==> config.mk <==
export PLATFORM = ihp-sg13g2
export DESIGN_NAME = disp_bus_capture
export DESIGN_NICKNAME = d
export VERILOG_FILES = /design/src/rtl/disp_bus_capture.sv
export SDC_FILE = /design/constraint.sdc
export NUM_CORES = 1
export LEC_CHECK = 0
export BUFFER_PORTS_ARGS = -buffer_cell sg13g2_buf_2
export CAP_MARGIN = 20
export CORE_ASPECT_RATIO = 1.4
export CORE_UTILIZATION = 50
export CTS_BUF_LIST = sg13g2_buf_8
export CTS_CLUSTER_SIZE = 6
export DETAILED_ROUTE_END_ITERATION = 12
export PLACE_DENSITY = 0.73
export SKIP_CTS_REPAIR_TIMING = 1
export SLEW_MARGIN = 20
export SYNTH_ARGS = -nofsm -noshare
export SYNTH_HDL_FRONTEND = slang
export SYNTH_SLANG_ARGS = --single-unit
==> constraint.sdc <==
create_clock -name clk -period 3.7 [get_ports clk]
set_input_delay 0 -clock clk [delete_from_list [all_inputs] [get_ports clk]]
set_output_delay 0 -clock clk [all_outputs]
set_load 0.01 [all_outputs]
==> src/rtl/disp_bus_capture.sv <==
// rtl/disp_bus_capture.sv - display bus receive monitor: deglitch, frame rebuild, BCD-to-binary
// Samples the muxed {an,d} bus, rebuilds four digits, flags protocol errors and converts frames.
module disp_bus_capture #(
  parameter int unsigned STABLE_CYCLES = 2
) (
  input  logic        clk,
  input  logic        rst,
  input  logic [2:0]  an_in,
  input  logic [3:0]  d_in,
  input  logic        clear_err,
  output logic [15:0] digits,
  output logic        frame_valid,
  output logic [13:0] value_bin,
  output logic        bin_valid,
  output logic        busy,
  output logic        err_sel,
  output logic        err_digit
);

  typedef enum logic [1:0] {IDLE, CONV, DONE} state_t;

  localparam logic [3:0] ACCEPT_AT = 4'(STABLE_CYCLES - 1);

  logic [6:0]  sync1, sync2, prev;
  logic [3:0]  stable_cnt, stable_cnt_nxt;
  logic        same, accept;
  logic [2:0]  an;
  logic [3:0]  d;
  logic        wr_ok;
  logic [3:0]  slot_bit;
  logic [15:0] shadow;
  logic [3:0]  seen;

  state_t      state, state_nxt;
  logic [15:0] work;
  logic [13:0] acc, acc_step;
  logic [1:0]  idx;
  logic [3:0]  cur_digit;
  logic        pending, load, finish;

  // Input stage: two-flop synchronizer plus run-length counter on the synced bus value
  always_ff @(posedge clk or posedge rst) begin
    if (rst) begin
      sync1      <= '0;
      sync2      <= '0;
      prev       <= '0;
      stable_cnt <= '0;
    end else begin
      sync1      <= {an_in, d_in};
      sync2      <= sync1;
      prev       <= sync2;
      stable_cnt <= stable_cnt_nxt;
    end
  end

  always_comb begin
    same = (sync2 == prev);
    if (!same)
      stable_cnt_nxt = '0;
    else if (stable_cnt == 4'd15)
      stable_cnt_nxt = 4'd15;
    else
      stable_cnt_nxt = stable_cnt + 4'd1;
    // Fires on the transition into ACCEPT_AT only, so one accept per stable run
    accept = (stable_cnt_nxt == ACCEPT_AT) && (!same || (stable_cnt != stable_cnt_nxt));
  end

  assign an       = sync2[6:4];
  assign d        = sync2[3:0];
  assign wr_ok    = accept && !an[0] && (d <= 4'd9);
  assign slot_bit = 4'b0001 << an[2:1];

  // Slot shadow, seen mask and frame publication
  always_ff @(posedge clk or posedge rst) begin
    if (rst) begin
      shadow      <= '0;
      seen        <= '0;
      digits      <= '0;
      frame_valid <= 1'b0;
    end else begin
      if (wr_ok)
        shadow[{an[2:1], 2'b00} +: 4] <= d;
      if (seen == 4'hF) begin
        digits      <= shadow;
        frame_valid <= 1'b1;
        seen        <= wr_ok ? slot_bit : 4'b0000;
      end else begin
        frame_valid <= 1'b0;
        if (wr_ok)
          seen <= seen | slot_bit;
      end
    end
  end

  // Sticky error flags: a set event outranks a simultaneous clear
  always_ff @(posedge clk or posedge rst) begin
    if (rst) begin
      err_sel   <= 1'b0;
      err_digit <= 1'b0;
    end else begin
      if (accept && an[0])
        err_sel <= 1'b1;
      else if (clear_err)
        err_sel <= 1'b0;

      if (accept && !an[0] && (d > 4'd9))
        err_digit <= 1'b1;
      else if (clear_err)
        err_digit <= 1'b0;
    end
  end

  // Converter FSM
  always_ff @(posedge clk or posedge rst) begin
    if (rst)
      state <= IDLE;
    else
      state <= state_nxt;
  end

  always_comb begin
    state_nxt = state;
    load      = 1'b0;
    finish    = 1'b0;
    busy      = (state != IDLE);
    case (state)
      IDLE: begin
        if (frame_valid) begin
          state_nxt = CONV;
          load      = 1'b1;
        end
      end
      CONV: begin
        if (idx == 2'd0) begin
          state_nxt = DONE;
          finish    = 1'b1;
        end
      end
      DONE: begin
        // A frame landing exactly in DONE is folded in the same way as a pending one
        if (pending || frame_valid) begin
          state_nxt = CONV;
          load      = 1'b1;
        end else begin
          state_nxt = IDLE;
        end
      end
      default: state_nxt = IDLE;
    endcase
  end

  assign cur_digit = work[{idx, 2'b00} +: 4];
  assign acc_step  = (acc << 3) + (acc << 1) + {10'd0, cur_digit};

  always_ff @(posedge clk or posedge rst) begin
    if (rst) begin
      work      <= '0;
      acc       <= '0;
      idx       <= '0;
      pending   <= 1'b0;
      value_bin <= '0;
      bin_valid <= 1'b0;
    end else begin
      if (load) begin
        work <= digits;
        acc  <= '0;
        idx  <= 2'd3;
      end else if (state == CONV) begin
        acc <= acc_step;
        idx <= idx - 2'd1;
      end

      if (finish) begin
        value_bin <= acc_step;
        bin_valid <= 1'b1;
      end else begin
        bin_valid <= 1'b0;
      end

      if ((state == CONV) && frame_valid)
        pending <= 1'b1;
      else if (state == DONE)
        pending <= 1'b0;
    end
  end

endmodule

==> run metrics, run 1 <==
CP Launch Type=flop; Layout area overhead=17.0%; dpl hpwl=13000 um; CP max FO=7; clk sink count=113; routed length on Metal2=10400 um; crit-path most repeated cell=nand3_1; Crit. End Element=flop; sequential share of the synthesized area=0.544; DR vias=4371; Power Density=264 nW/um^2; Worst path slowest cell=mux4_1; Lkg Pwr=590 nW; Net Switching=485 uW; TritonRoute pass-1 iters=4; Initial Util=0.509; syn nets=552; Mapped Cells=542; largest net degree at the start of global routing=17; achievable frequency=435 MHz; number of inserted diodes=0; largest family of logic cells by synthesized area=simple AND/OR/NAND/NOR gates; Worst Tran Pin Value=0.487 ns; Die ar.=31700 sq um; max incr delay on CP=0.32 ns; Metal4 wire length=983 um; Port Buffers=44; Critical Path RT=3.86 ns; TritonCTS clock tree=done; share of layout cells above drive strength 1=0.144; kind of critical path=flop to flop; antenna violations before repair=0; Max Clock Skew=0.0124 ns; Hold WC Path Type=input pin to async pin; die height=204 um; Core Area=20000 sq um; Yosys cell types=31; worst skew pair latency=0.30 ns; routability congestion estimate=0.523; WL Metal3=6450 um; post-synthesis xor/xnor area fraction=0.0471; WL/cell=26.9 um; warnings from Yosys=1; # Taps=0; register share of total power=0.532; H-Tree Depth=5; Final Setup Violations=0; Clock Power Share=0.456; sw frac=0.154; first-pass GRT wire length=28400 um; vias per cell=6.57; Max-Cap Viols=0; run status=finished, violations left; internal power=2.66 mW; post-synthesis simple-gate area fraction=0.147; Final nets=662; Slew HR=0.806; Tmin final=2.30 ns; fillcell total=987; DRC=0; Initial DRC Count=316; TritonCTS Buffers=49; mux share of post-synthesis cell area=0.110; Max Root-Sink Buffers=3; final worst setup slack=1.40 ns; die width=156 um; Worst EP arrival=2.46 ns; Syn Std Cell Area=10200 sq um; Final ANT Viol Nets=0; Peak VDD IR=5530 uV; violated checks=max-fanout violations; worst slack, placed=1.44 ns; total I/O pin count=45; root buf cell=buf_8; Total GRT Usage=0.0784; max-slew violations=0; TNS Setup=0 ns; Row Count=44; Yosys reg bits=113; final WL=17900 um; Compound-Gate Fraction of Synth Area=0.100; Final Hold Vio Count=0; Hold Slack=0.167 ns; Comb pwr share=0.012; Reg clk slew, reported paths=0.02 ns; critical-path cell list=buf_1 -> mux4_1 -> nor2_2 -> nand3_1 -> nand3_1 -> nand3_1 -> a21oi_2 -> nand3b_1 -> nand4_1 -> xnor2_1 -> o21ai_1; max-fanout violation count=1; global route overflow=0; vias in the first global route=4280; RSZ-0062 raised after global routing=no; post-synthesis area per instance=18.8 sq um; fin crit share=0.621
-- Yosys cell counts --
master    count  share of area
nand2_1      45          0.032
nand4_1      10          0.011
dfrbpq_1    113           0.54
buf_2         8         0.0071
mux2_1       53          0.095
and3_1        3         0.0037
a221oi_1      7          0.010
mux4_1        4          0.015
a21o_1       12          0.015
nor2b_1       2         0.0018
nor4_1        6         0.0064
nand3_1      26          0.023
inv_1        26          0.014
nor2_1       37          0.026
or4_1         2         0.0029
and4_1        1         0.0014
a21oi_1      21          0.019
buf_16        1         0.0045
and2_1        7         0.0062
nor3_1       10         0.0089
nor2_2        1         0.0011
o21ai_1      47          0.042
buf_1        27          0.019
nand2b_1     11         0.0098
or2_1         5         0.0045
a22oi_1      11          0.012
xnor2_1      23          0.033
nand3b_1      6         0.0075
buf_4         5         0.0071
a21oi_2       2         0.0029
xor2_1       10          0.014
-- kinds of logic (layout without fill, tap and decap cells) --
family	Yosys count	after routing
xor+xnor	33	33
mux	57	57
flops	113	113
simple gates	172	172
buf+inv	67	190
compound gates	100	100
-- metrics by stage --
| step | power, mW | util | std cells | cell area, sq um |
|---|---|---|---|---|
| 6_report | 3.15 | 0.596 | 665 | 11900 |
| 3_5_place_dp | 1.72 | 0.528 | 593 | 10500 |
| 5_1_grt | 3.23 | 0.596 | 665 | 11900 |
| 4_1_cts | 3.15 | 0.590 | 657 | 11800 |
| 3_3_place_gp | 1.72 | 0.528 | 593 | 10500 |
| 2_1_floorplan | 1.71 | - | 542 | 10200 |
-- worst max-delay path, delay by kind of cell (launching register included) --
family / cells / cell delay (ns)
AOI/OAI and AO/OA: 2 / 0.24
xor gates and xnor gates: 1 / 0.19
buffers and inverters: 1 / 0.21
DFF: 1 / 0.23
muxes: 1 / 0.32
and+or+nand+nor: 6 / 0.97
-- path summary, 6_finish.rpt --
kind | startpoint | to | slack, ns | cells after the start
max in group asynchronous | rst | shadow[1] | 2.55 | 7
min | rst | acc[10] | 0.17 | 3
max reg2reg | idx[0] | acc[10] | 1.40 | 11
min reg2reg | sync1[6] | sync2[6] | 0.19 | 0
max | idx[0] | acc[10] | 1.40 | 11
min in group clk | an_in[0] | sync1[4] | 0.17 | 2
-- per-layer routing --
layer / part of all wire / up-vias / GRT usage
Metal4: 0.055 / 4 / 0.00296
Metal2: 0.58 / 1978 / 0.221
Metal5: 0.00090 / - / 0
Metal3: 0.36 / 175 / 0.103
Metal1: - / 2214 / -
-- cell type report --
class | instances | area, sq um | area share
Timing Repair Buffer | 100 | 878 | 0.0738
Sequential cell | 113 | 5540 | 0.465
Multi-Input combinational cell | 362 | 4100 | 0.345
Inverter | 26 | 142 | 0.0119
Clock buffer | 49 | 1160 | 0.0971
Clock inverter | 15 | 81.6 | 0.00686
-- cell usage in the layout, fill, tap and decap left out, types with 21 or more instances in the layout --
cell / instances
buf_1: 48
o21ai_1: 47
buf_8: 49
dfrbpq_1: 113
mux2_1: 53
nand3_1: 26
nor2_1: 37
a21oi_1: 21
buf_2: 44
inv_1: 41
xnor2_1: 23
nand2_1: 45
-- state kept, by name, indices dropped and copies added, names as in the netlist, 2 cells and up --
| signal | cells |
|---|---|
| prev | 7 |
| work | 16 |
| state | 2 |
| acc | 13 |
| value_bin | 14 |
| digits | 16 |
| stable_cnt | 4 |
| sync2 | 7 |
| idx | 2 |
| sync1 | 7 |
| seen | 4 |
| shadow | 16 |
-- power groups by stage --
stage / Sequential, mW / Clock, mW / Combinational [mW]
2_1_floorplan: 1.69 / 0 / 0.0223
3_3_place_gp: 1.69 / 0 / 0.0306
3_5_place_dp: 1.69 / 0 / 0.0314
4_1_cts: 1.67 / 1.44 / 0.0319
5_1_grt: 1.68 / 1.52 / 0.0406
6_report: 1.67 / 1.43 / 0.0366
No activity file was read; power rests on OpenSTA's default activity.
==> run 2, diff against run 1 <==
- PLACE_DENSITY: 0.73 -> 0.76
- clock period: 3.7 -> 2.1 ns (I/O delays scaled with it)
==> run 2 against run 1 <==
Net effect: the run still ends with max-fanout violations unresolved; design area rose by 1.0%; non-clock buffer count is 12 higher; sequential share of layout area decreased by 0.46 points; routed wire length grew 6.0%; combinational power up 86%; first-iteration DRC count down 18%; critical path type unchanged; die area did not move; maximum frequency rose by 15%; clock power rose by 76%; total power increased by 76%; worst setup slack got worse by 1.3 ns; critical path depth stayed put.
==> run metrics, run 2 (synthesized netlist as in run 1, its figures left out) <==
Initial DRC Count=259; global route overflow=0; routability congestion estimate=0.513; worst skew pair latency=0.30 ns; Core Area=20000 sq um; Max-Cap Viols=0; DR vias=4474; Worst Reg-to-Reg Cells=11; run status=finished, violations left; max-fanout violation count=1; TritonCTS Buffers=49; largest net degree at the start of global routing=17; Final nets=674; achievable frequency=499 MHz; DP Cell Count=602; Layout area overhead=18.2%; clk sink count=113; Lkg Pwr=584 nW; fin crit share=0.954; violated checks=max-fanout violations; fin cells=677; Port Buffers=44; max-slew violations=0; Max Root-Sink Buffers=3; root buf cell=buf_8; TritonRoute pass-1 iters=5; H-Tree Depth=5; r2r startpoint=idx[0]; Peak VDD IR=5520 uV; Initial Util=0.509; final WL=18900 um; Final Hold Vio Count=0; Slew HR=0.832; # Taps=0; Worst EP arrival=2.17 ns; Worst Hold Depth=2; TNS Setup=0 ns; Metal4 wire length=934 um; hold path start=d_in[3]; FF-to-FF setup slack=0.1 ns; Final Cell Area=12000 sq um; total I/O pin count=45; kind of critical path=flop to flop; Final ANT Viol Nets=0; DRC=0; most common cell after layout, fill and taps aside=dfrbpq_1; share of layout cells above drive strength 1=0.155; Total GRT Usage=0.0833; Power Density=461 nW/um^2; placed inst area=10600 sq um; Max Clock Skew=0.0125 ns; WL/cell=28.0 um; CP max FO=4; Reg clk slew, reported paths=0.02 ns; TritonCTS clock tree=done; Largest regs=digits x16, shadow x16, work x16; CP Launch Type=flop; Crit. End Element=flop; Tmin final=2.00 ns; number of inserted diodes=0; die height=204 um; Final Power=5.54 mW; die width=156 um; WHS Endpoint=sync1[3]; commonest non-fill, non-tap cells in the layout=dfrbpq_1, mux2_1, buf_1; Critical Path RT=2.27 ns; Hold WC Path Type=input pin to flop; worst r2r dst=value_bin[12]; antenna violations before repair=0; Worst Tran Pin Value=0.422 ns; routed length on Metal2=11100 um; Die ar.=31700 sq um; Hold Slack=0.157 ns; Final Setup Violations=0; dpl hpwl=13800 um; first-pass GRT wire length=30100 um; Row Count=44; WL Metal3=6860 um; vias per cell=6.61; vias in the first global route=4383
[run 2: cell count changes in the layout (fill, tap and decap cells not counted)]
cell and delta:
nand2_2 +1, buf_4 +1, buf_1 +4, dlygate4sd3_1 +1
buf_2 +6, inv_2 +1, nand2_1 -1, inv_1 -1
[run 2: layer usage]
metal   vias up  share of wire  global-route usage
Metal5        -        0.00021                   0
Metal4        2          0.049             0.00451
Metal3      170           0.36               0.106
Metal2     2063           0.59               0.237
Metal1     2239              -                   -
[run 2: metrics by stage]
| stage | utilization | setup WS, ns |
|---|---|---|
| 5_1_grt | 0.602 | -0.0325 |
| 4_1_cts | 0.593 | -0.0570 |
| 3_5_place_dp | 0.531 | -0.0435 |
| 2_1_floorplan | - | 0.241 |
| 3_3_place_gp | 0.531 | 0.0637 |
| 6_report | 0.602 | 0.0964 |
[run 2: report_power, final]
part           switching [mW]  internal (mW)  total [mW]
combinational          0.0388         0.0292      0.0681
sequential             0.0145           2.94        2.95
clock                   0.795           1.72        2.52
total                   0.849           4.69        5.54
[run 2: worst max path at each step]
stage                       from            end  slack, ns  cells after the start
final                     idx[0]  value_bin[12]        0.1                     11
after global routing      idx[0]  value_bin[12]      -0.03                     11
after floorplan           idx[0]        acc[10]       0.24                     12
after detailed placement  idx[0]        acc[10]      -0.04                     10
after CTS                 idx[0]        acc[10]      -0.06                     10
after global placement    idx[0]        acc[10]       0.06                     10
[run 2: worst max-delay path, stage by stage, from the launching register on]
cell	delay, ns
dfrbpq_1	0.25
mux4_1	0.30
o21ai_1	0.19
nand3_1	0.18
nand3_1	0.12
nand3_1	0.18
a21oi_2	0.12
nand2b_1	0.09
nand4_1	0.13
buf_4	0.12
mux2_1	0.13
nand3_1	0.07
[run 2: layout make-up]
class                           instances  area [sq um]
Inverter                               26           143
Timing Repair Buffer                  112           992
Clock buffer                           49          1160
Fill cell                             993          7940
Multi-Input combinational cell        362          4110
Sequential cell                       113          5540
Clock inverter                         15          81.6
==> run 3, diff against run 2 <==
- ABC_AREA: default -> 1
- PLACE_DENSITY: 0.76 -> 0.77
==> run 3 against run 2 <==
Net effect: the flow still finishes with violations (max-fanout violations); clock skew decreased by 0.0068 ns; combinational power increased by 6.2%; sequential cell count unchanged; die area decreased by 8.1%; total power decreased by 0.65%; design area decreased by 8.4%; worst setup slack improved by 0.12 ns; critical endpoint unchanged; highest routed layer is now Metal4.
==> run metrics, run 3 <==
run status=finished, violations left; internal power=4.69 mW; post-synth top area share=0.605; H-Tree Depth=5; clk sink count=113; WL/cell=22.9 um; die height=195 um; DRC=0; Tmin final=1.88 ns; worst skew pair latency=0.30 ns; CP Launch Type=flop; FF+latch area=5540 sq um; syn nets=531; Comb pwr share=0.013; Critical Path RT=2.27 ns; antenna violations before repair=0; final worst setup slack=0.216 ns; register share of total power=0.536; sw frac=0.148; Multi-input gate area=3060 sq um; TritonRoute pass-1 iters=4; post-synthesis area per instance=17.6 sq um; Final Cell Area=11000 sq um; Yosys cell types=27; fin crit share=0.897; kind of critical path=flop to flop; Final nets=654; root buf cell=buf_8; Max Root-Sink Buffers=3; Largest regs=digits x16, shadow x16, work x16; largest net degree at the start of global routing=17; die width=149 um; number of inserted diodes=0; Hold WC Path Type=input pin to flop; Initial Util=0.519; Slew HR=0.809; global route overflow=0; Final Hold Vio Count=0; share of layout cells above drive strength 1=0.199; vias in the first global route=3667; top cells by count, synth=dfrbpq_1, nand2_1, o21ai_1; first-pass GRT wire length=23900 um; Max-Cap Viols=0; Peak VDD IR=6660 uV; dpl hpwl=11100 um; TNS Setup=0 ns; TritonCTS clock tree=done; Final ANT Viol Nets=0; Lkg Pwr=488 nW; Max Clock Skew=0.00567 ns; total I/O pin count=45; Worst Tran Pin Value=0.478 ns; most frequent cell after synthesis=dfrbpq_1; # Taps=0; violated checks=max-fanout violations; Clock Power Share=0.451; Core Area=17600 sq um; Worst EP arrival=2.06 ns; routability congestion estimate=0.465; Row Count=41; Total GRT Usage=0.0720; TritonCTS Buffers=49; Initial DRC Count=196; Yosys reg bits=113; worst slack, placed=0.247 ns; final WL=15000 um; max-fanout violation count=1; DR vias=3730; vias per cell=5.68; fillcell total=890; Post-synth top flop=dfrbpq_1; Crit. End Element=flop; commonest non-fill, non-tap cells in the layout=dfrbpq_1, nand2_1, o21ai_1; Layout area overhead=20.4%; Net Switching=815 uW; Port Buffers=44; Syn Std Cell Area=9150 sq um; Final Setup Violations=0; Mapped Cells=521; synth top area cells=dfrbpq_1, nand2_1, o21ai_1; max-slew violations=0; Final Util=0.624; sequential share of the synthesized area=0.605; area leader, netlist=dfrbpq_1; warnings from Yosys=1; Reg clk slew, reported paths=0.02 ns; achievable frequency=531 MHz; CP max FO=8; Die ar.=29100 sq um; RSZ-0062 raised after global routing=no; Power Density=500 nW/um^2; most common cell after layout, fill and taps aside=dfrbpq_1; placed inst area=9630 sq um
run 3: path summary, 6_finish.rpt:
| kind | start | endpoint | slack, ns | cells after the start |
|---|---|---|---|---|
| max | idx[0] | value_bin[12] | 0.22 | 19 |
| min in group asynchronous | rst | digits[9] | 0.37 | 3 |
| min reg2reg | sync1[3] | sync2[3] | 0.19 | 0 |
| min | d_in[0] | sync1[0] | 0.17 | 2 |
| max in group asynchronous | rst | shadow[14] | 1.01 | 6 |
| max reg2reg | idx[0] | value_bin[12] | 0.22 | 19 |
run 3: cell type report:
cell class / instances / area share
Clock inverter: 15 / 0.00742
Timing Repair Buffer: 92 / 0.0756
Inverter: 60 / 0.0308
Sequential cell: 113 / 0.503
Clock buffer: 49 / 0.105
Multi-Input combinational cell: 328 / 0.278
run 3: per-layer routing:
metal	part of all wire	wire length, um	track usage
Metal2	0.60	9030	0.200
Metal5	0	0	0
Metal4	0.023	350	0
Metal3	0.38	5660	0.0980
run 3: cells by family after synthesis:
logic type | synth area share
DFF | 0.605
xor gates and xnor gates | 0.0540
and+or+nand+nor | 0.171
AOI/OAI and AO/OA | 0.106
muxes | 0.00397
buffers and inverters | 0.0597
run 3: power groups by stage:
| stage | clock (mW) | sequential (mW) | combinational (mW) |
|---|---|---|---|
| after detailed placement | 0 | 2.97 | 0.0621 |
| after global placement | 0 | 2.97 | 0.0595 |
| final | 2.48 | 2.95 | 0.0723 |
| after global routing | 2.61 | 2.95 | 0.0794 |
| after CTS | 2.50 | 2.95 | 0.0627 |
| after floorplan | 0 | 2.97 | 0.0379 |
run 3: metrics by stage:
step                      hold WS (ns)  std cells  power, mW
after CTS                       -0.228        648       5.51
final                            0.166        657       5.50
after global routing             0.142        657       5.64
after floorplan                 0.0322        521       3.01
after global placement          0.0910        584       3.03
after detailed placement        0.0910        584       3.03
run 3: worst max-delay path: stages, from the launching register on:
cell and delay [ns]:
dfrbpq_1 0.28, buf_1 0.18, nand2_1 0.07, nand2_1 0.05, nand2_1 0.06, nand2_2 0.05, xor2_1 0.12, nor2b_2 0.17
nand2_2 0.06, nand2_2 0.05, nand2_2 0.06, a21oi_2 0.08, nand2_1 0.07, nand2_2 0.05, nand3_1 0.09, nand2_2 0.06
nand2_2 0.06, nand3_1 0.06, nand3_1 0.09, nand2_1 0.04
